--- config.mk ---
export PLATFORM = ihp-sg13g2
export DESIGN_NAME = mem_stage_access_ctrl
export DESIGN_NICKNAME = d
export VERILOG_FILES = /design/src/rtl/mem_stage_access_ctrl.sv
export SDC_FILE = /design/constraint.sdc
export NUM_CORES = 1
export LEC_CHECK = 0
export BUFFER_PORTS_ARGS = -buffer_cell sg13g2_buf_1
export CAP_MARGIN = 20
export CORE_ASPECT_RATIO = 0.7
export CORE_MARGIN = 20
export CORE_UTILIZATION = 45
export CTS_CLUSTER_DIAMETER = 40
export DETAILED_ROUTE_END_ITERATION = 10
export PLACE_DENSITY = 0.72
export SYNTH_ARGS = -nofsm -noshare
export SYNTH_HDL_FRONTEND = slang
export SYNTH_SLANG_ARGS = --single-unit
--- constraint.sdc ---
create_clock -name CLOCK -period 1.8 [get_ports CLOCK]
set_clock_uncertainty 0.2 [all_clocks]
set_input_delay 0.18 -clock CLOCK [delete_from_list [all_inputs] [get_ports CLOCK]]
set_output_delay 0.18 -clock CLOCK [all_outputs]
set_load 0.05 [all_outputs]
--- src/rtl/mem_stage_access_ctrl.sv ---
// MEM-stage data-memory access controller: turns the EX/MEM load/store fields into a
// req/ack bus transaction with byte strobes, stalls the pipe, and returns extended load data.
module mem_stage_access_ctrl #(
  parameter int unsigned TIMEOUT_CYC = 255
) (
  input  logic        CLOCK,
  input  logic        RESET,
  input  logic        inMemRead,
  input  logic        inMemWrite,
  input  logic [1:0]  inSIZE,
  input  logic        inlwusig,
  input  logic [31:0] inALUans,
  input  logic [31:0] inforb,
  output logic        DMEM_REQ,
  output logic        DMEM_WE,
  output logic [31:0] DMEM_ADDR,
  output logic [3:0]  DMEM_BE,
  output logic [31:0] DMEM_WDATA,
  input  logic [31:0] DMEM_RDATA,
  input  logic        DMEM_ACK,
  output logic        MEM_STALL,
  output logic [31:0] LOAD_DATA,
  output logic        LOAD_VALID,
  output logic        MEM_ERR,
  output logic [1:0]  dbg_state_o
);

  typedef enum logic [1:0] {IDLE = 2'd0, ACCESS = 2'd1, DONE = 2'd2} state_t;

  localparam logic [1:0] SZ_WORD = 2'b00;
  localparam logic [1:0] SZ_HALF = 2'b01;
  localparam logic [1:0] SZ_BYTE = 2'b10;
  localparam logic [15:0] CNT_LAST = 16'(TIMEOUT_CYC - 1);

  state_t      state_q, state_d;
  logic [15:0] cnt_q, cnt_d;
  logic        req_q, req_d, we_q, we_d;
  logic [31:0] addr_q, addr_d, wdata_q, wdata_d, ld_q, ld_d;
  logic [3:0]  be_q, be_d;
  logic [1:0]  size_q, size_d, alo_q, alo_d;
  logic        lwu_q, lwu_d, lv_q, lv_d, err_q, err_d;
  logic        access, illegal, timeout, stall;
  logic [3:0]  be_new;
  logic [31:0] wdata_new, rd_ext;
  logic [15:0] half_sel;
  logic [7:0]  byte_sel;

  assign access  = inMemRead | inMemWrite;
  assign illegal = (inMemRead & inMemWrite) | (inSIZE == 2'b11)
                 | ((inSIZE == SZ_HALF) & inALUans[0])
                 | ((inSIZE == SZ_WORD) & (inALUans[1:0] != 2'b00));
  assign timeout = (cnt_q == CNT_LAST);

  // Store lane placement from the incoming instruction.
  always_comb begin
    be_new    = 4'b1111;
    wdata_new = inforb;
    case (inSIZE)
      SZ_HALF: begin
        be_new    = inALUans[1] ? 4'b1100 : 4'b0011;
        wdata_new = {2{inforb[15:0]}};
      end
      SZ_BYTE: begin
        be_new    = 4'b0001 << inALUans[1:0];
        wdata_new = {4{inforb[7:0]}};
      end
      default: ;
    endcase
  end

  // Load extraction uses the lane and size latched at issue.
  always_comb begin
    half_sel = alo_q[1] ? DMEM_RDATA[31:16] : DMEM_RDATA[15:0];
    case (alo_q)
      2'd0:    byte_sel = DMEM_RDATA[7:0];
      2'd1:    byte_sel = DMEM_RDATA[15:8];
      2'd2:    byte_sel = DMEM_RDATA[23:16];
      default: byte_sel = DMEM_RDATA[31:24];
    endcase
    case (size_q)
      SZ_HALF: rd_ext = {{16{~lwu_q & half_sel[15]}}, half_sel};
      SZ_BYTE: rd_ext = {{24{~lwu_q & byte_sel[7]}}, byte_sel};
      default: rd_ext = DMEM_RDATA;
    endcase
  end

  always_ff @(posedge CLOCK or negedge RESET) begin
    if (!RESET) state_q <= IDLE;
    else        state_q <= state_d;
  end

  always_comb begin
    state_d = state_q;
    case (state_q)
      IDLE:    if (access) state_d = illegal ? DONE : ACCESS;
      ACCESS:  if (DMEM_ACK || timeout) state_d = DONE;
      DONE:    state_d = IDLE;
      default: state_d = IDLE;
    endcase
  end

  always_comb begin
    stall   = 1'b0;
    cnt_d   = cnt_q;
    req_d   = req_q;
    we_d    = we_q;
    addr_d  = addr_q;
    be_d    = be_q;
    wdata_d = wdata_q;
    size_d  = size_q;
    lwu_d   = lwu_q;
    alo_d   = alo_q;
    ld_d    = ld_q;
    lv_d    = 1'b0;
    err_d   = 1'b0;
    case (state_q)
      IDLE: if (access) begin
        stall = 1'b1;
        if (illegal) begin
          err_d = 1'b1;
        end else begin
          req_d   = 1'b1;
          we_d    = inMemWrite;
          addr_d  = {inALUans[31:2], 2'b00};
          be_d    = be_new;
          wdata_d = wdata_new;
          size_d  = inSIZE;
          lwu_d   = inlwusig;
          alo_d   = inALUans[1:0];
          cnt_d   = 16'd0;
        end
      end
      ACCESS: begin
        stall = 1'b1;
        if (DMEM_ACK) begin
          req_d = 1'b0;
          if (!we_q) begin
            ld_d = rd_ext;
            lv_d = 1'b1;
          end
        end else if (timeout) begin
          req_d = 1'b0;
          ld_d  = 32'd0;
          err_d = 1'b1;
        end else begin
          cnt_d = cnt_q + 16'd1;
        end
      end
      default: ;
    endcase
  end

  always_ff @(posedge CLOCK or negedge RESET) begin
    if (!RESET) begin
      cnt_q   <= 16'd0;
      req_q   <= 1'b0;
      we_q    <= 1'b0;
      addr_q  <= 32'd0;
      be_q    <= 4'd0;
      wdata_q <= 32'd0;
      size_q  <= 2'd0;
      lwu_q   <= 1'b0;
      alo_q   <= 2'd0;
      ld_q    <= 32'd0;
      lv_q    <= 1'b0;
      err_q   <= 1'b0;
    end else begin
      cnt_q   <= cnt_d;
      req_q   <= req_d;
      we_q    <= we_d;
      addr_q  <= addr_d;
      be_q    <= be_d;
      wdata_q <= wdata_d;
      size_q  <= size_d;
      lwu_q   <= lwu_d;
      alo_q   <= alo_d;
      ld_q    <= ld_d;
      lv_q    <= lv_d;
      err_q   <= err_d;
    end
  end

  // Stall is gated by reset so an in-flight instruction cannot hold the pipe during reset.
  assign MEM_STALL   = stall & RESET;
  assign DMEM_REQ    = req_q;
  assign DMEM_WE     = we_q;
  assign DMEM_ADDR   = addr_q;
  assign DMEM_BE     = be_q;
  assign DMEM_WDATA  = wdata_q;
  assign LOAD_DATA   = ld_q;
  assign LOAD_VALID  = lv_q;
  assign MEM_ERR     = err_q;
  assign dbg_state_o = state_q;

endmodule
==> results.md <==
- Number of detailed-route iterations in the first pass: 4
- Port Buffers: 208
- Clk slew on worst S/H paths: 20 ps
- Critical Path Slowest Stage Cell: dlygate4sd3_1
- Lkg Pwr: 663 nW
- Max-fanout violation count: 1
- Mapped Area: 0.0115 mm²
- Worst path cell trace: dlygate4sd3_1 > buf_1 > xor2_1 > nand2_1 > nor2_1 > buf_2 > buf_1 > mux2_1
- Top FF cell, synth: dfrbpq_1
- Placed insts: approximately 860
- # fillers: roughly 1.1k
- Cts bufs inserted: a little under 50
- Row count: 34
- Slew Viols, Final: 0
- Largest net degree at the start of global routing: 17
- WS Path Type: in2reg
- Max-Cap Viols: 0
- Effective utilization at floorplan: 0.470
- Share of layout cells above drive strength 1: 0.0655
- Setup TNS after final layout: 0 ps
- Hpwl dp: about 23 mm
- DRC: 0
- Number of distinct library cells after synthesis: 33
- Minimum clock period: 1700 ps
- Crit-path max FO: 8
- CP Capture Type: register
- Cell family with most CP delay: buffers and inverters
- Die area: approximately 0.040 mm²
- Most frequent CP cell: buf_1
- Unrepaired setup endpoints after global routing: no
- Clk buf depth: 3
- CP arrival: around 1700 ps
- Chip width: roughly 230 µm
- Htree depth: 5
- Violated checks: max-fanout violations
- Seq/Total Area, Yosys: 0.531
- ANT cells: 0
- Max Fclk: 589 MHz
- Worst setup slack after layout: 102 ps
- Syn_area_per_cell: between 15 and 20 µm²
- CTS tree: built
- Synthesis Warnings: 1
- Seq cells post-synth: between 100 and 150
- ANT nets after route: 0
- Routed vias: around 6.2k
- Core footprint: between 0.02 and 0.025 mm²
- Fin cells: around 1k
- Tot Pwr: approximately 14 mW
- Tot GR Track Use: 0.104
- Worst min-delay path class: in2reg
- Pwr dens: 848 mW/mm²
- Slew headroom: 0.872
- Critical path's largest stage delay: 350 ps
- First-pass GRT wire length: about 48 mm
- Drt total wl: between 30 and 40 mm
- Layout Nets: roughly 1.1k
- Worst R2R Setup Slack: about 120 ps
- GPL Wtd Cong: approximately 0.61
- Die Height: about 170 µm
- Vias/cell: between 6 and 7
- Area Growth Syn to Fin: 41.6%
- DRT iter0 DRCs: 365
- Avg WL per Cell: roughly 32 µm
- Synth Instances: approximately 620
- Slew of the pin with the lowest slew margin: roughly 320 ps
- Dpl ws: approximately 84 ps
- Worst Path Required: 1840 ps
- WP buf/inv: 4
- Initial antenna violation count: 0
- CTS sink cnt: about 130
- Status: finished with violations
- Final worst-path cycle share: 0.944
- Final Setup Violations: 0
- Vias in the first global route: around 6.4k
- Final Hold Viols: 0
- Root Buffer Master: buf_8
- Clk Latency, worst-skew pair: roughly 360 ps
- Ports: ~210
- Maximum VDD drop: about 0.011 V
- Gr ovfl total: 0
- CP Launch Type: primary input
- N_taps: 0
-- registers in the layout, summed over array words and instances (netlist names), 2 cells and up --
name and count:
DMEM_BE 4, DMEM_WDATA 32, LOAD_DATA 32, DMEM_ADDR 30, cnt_q 16, dbg_state_o 2, alo_q 2, size_q 2
-- power breakdown --
group | internal [mW] | switching, mW
registers | 5.34 | 0.455
logic | 1.30 | 3.08
clock network | 2.63 | 1.05
-- what timing repair did --
action                                  CTS  global route
endpoints found under the setup margin    0            15
hold buffers                            101             0
resized for setup                         0             6
hold endpoints to repair                 97             0
setup buffers                             0             0
-- layer usage --
metal,wire length [µm],vias to the layer above,global-route usage
Metal4,1400,0,0.00391
Metal3,13600,236,0.158
Metal1,-,3049,-
Metal2,16900,2896,0.267
Metal5,0,-,0
-- worst register-to-register path, stage by stage (launching register included) --
cell and delay, ps:
dfrbpq_1 240, nor2b_1 210, a21oi_1 120, nor2_2 160
a221oi_1 140, dlygate4sd3_1 420, o21ai_1 70
-- logic make-up (layout without fill, tap and decap cells) --
| logic type | Yosys count | in the layout | share of synthesized area |
|---|---|---|---|
| AO/OA/AOI/OAI | 150 | 150 | 0.133 |
| buffers and inverters | 64 | 452 | 0.0529 |
| AND/OR/NAND/NOR | 192 | 192 | 0.144 |
| flip-flops | 125 | 125 | 0.531 |
| other | 1 | 2 | 0.000630 |
| XOR/XNOR | 2 | 2 | 0.00252 |
| multiplexers | 85 | 85 | 0.136 |
-- placed cells by master (no fill, tap or decap) --
| cell type | Yosys | routed |
|---|---|---|
| a21oi_2 | 0 | 1 |
| a21oi_1 | 53 | 52 |
| tielo | 1 | 2 |
| o21ai_1 | 48 | 48 |
| a221oi_1 | 8 | 8 |
| and3_2 | 1 | 1 |
| or4_1 | 1 | 1 |
| nor2_2 | 1 | 2 |
| nand2_1 | 72 | 72 |
| nand3_1 | 22 | 22 |
| a22oi_1 | 11 | 11 |
| xor2_1 | 2 | 2 |
| nor2_1 | 20 | 19 |
| and2_1 | 23 | 23 |
| nand2b_2 | 0 | 1 |
| inv_1 | 12 | 15 |
| a21o_1 | 30 | 30 |
| buf_1 | 22 | 277 |
| nor4_1 | 2 | 2 |
| mux2_1 | 84 | 84 |
| nand4_1 | 5 | 5 |
| mux4_1 | 1 | 1 |
| or2_1 | 2 | 2 |
| or3_1 | 2 | 2 |
| nor3_1 | 11 | 11 |
| nand2b_1 | 12 | 11 |
| nor2b_2 | 1 | 2 |
| nor2b_1 | 6 | 5 |
| buf_8 | 2 | 36 |
| buf_2 | 24 | 7 |
| nand3b_1 | 3 | 3 |
| dlygate4sd3_1 | 0 | 101 |
| dfrbpq_1 | 125 | 125 |
| buf_16 | 2 | 16 |
| and4_1 | 8 | 8 |
-- per-stage QoR --
stage	cell area [µm²]	hold slack, ps	util
floorplan	11500	75.6	-
global placement	13100	70.7	0.535
detailed placement	13100	75.9	0.535
CTS	16300	1.91	0.664
global route	16300	11.7	0.665
finish	16300	24.3	0.665
-- synthesized netlist by cell type, types with 6 or more instances --
cell,instances,area (µm²)
a21o_1,30,381
a21oi_1,53,481
a221oi_1,8,116
a22oi_1,11,119
and2_1,23,209
and4_1,8,116
buf_1,22,160
buf_2,24,218
dfrbpq_1,125,6120
inv_1,12,65.3
mux2_1,84,1520
nand2_1,72,523
nand2b_1,12,109
nand3_1,22,200
nor2_1,20,145
nor2b_1,6,54.4
nor3_1,11,99.8
o21ai_1,48,435
-- worst paths after layout --
check / from / cells past startpoint / end
worst max register to register: size_q[1] / 6 / LOAD_DATA[4]
worst min register to register: DMEM_WDATA[12] / 2 / DMEM_WDATA[12]
min in group asynchronous: RESET / 2 / DMEM_ADDR[23]
max in group asynchronous: RESET / 3 / LOAD_DATA[19]
worst max-delay path: inMemWrite / 8 / DMEM_ADDR[31]
worst min-delay path: DMEM_RDATA[9] / 4 / LOAD_DATA[9]
-- layout make-up --
type / count / area [µm²] / share of cell area
tie cells: 2 / 14.5 / 0.000889
repair buffers: 388 / 3790 / 0.232
flip-flops and latches: 125 / 6120 / 0.375
multi-input cells: 429 / 4810 / 0.294
clock inverters: 3 / 16.3 / 0.00100
clock buffers: 49 / 1500 / 0.0921
inverters: 12 / 65.3 / 0.00400
Power figures use the tool's default switching activity.
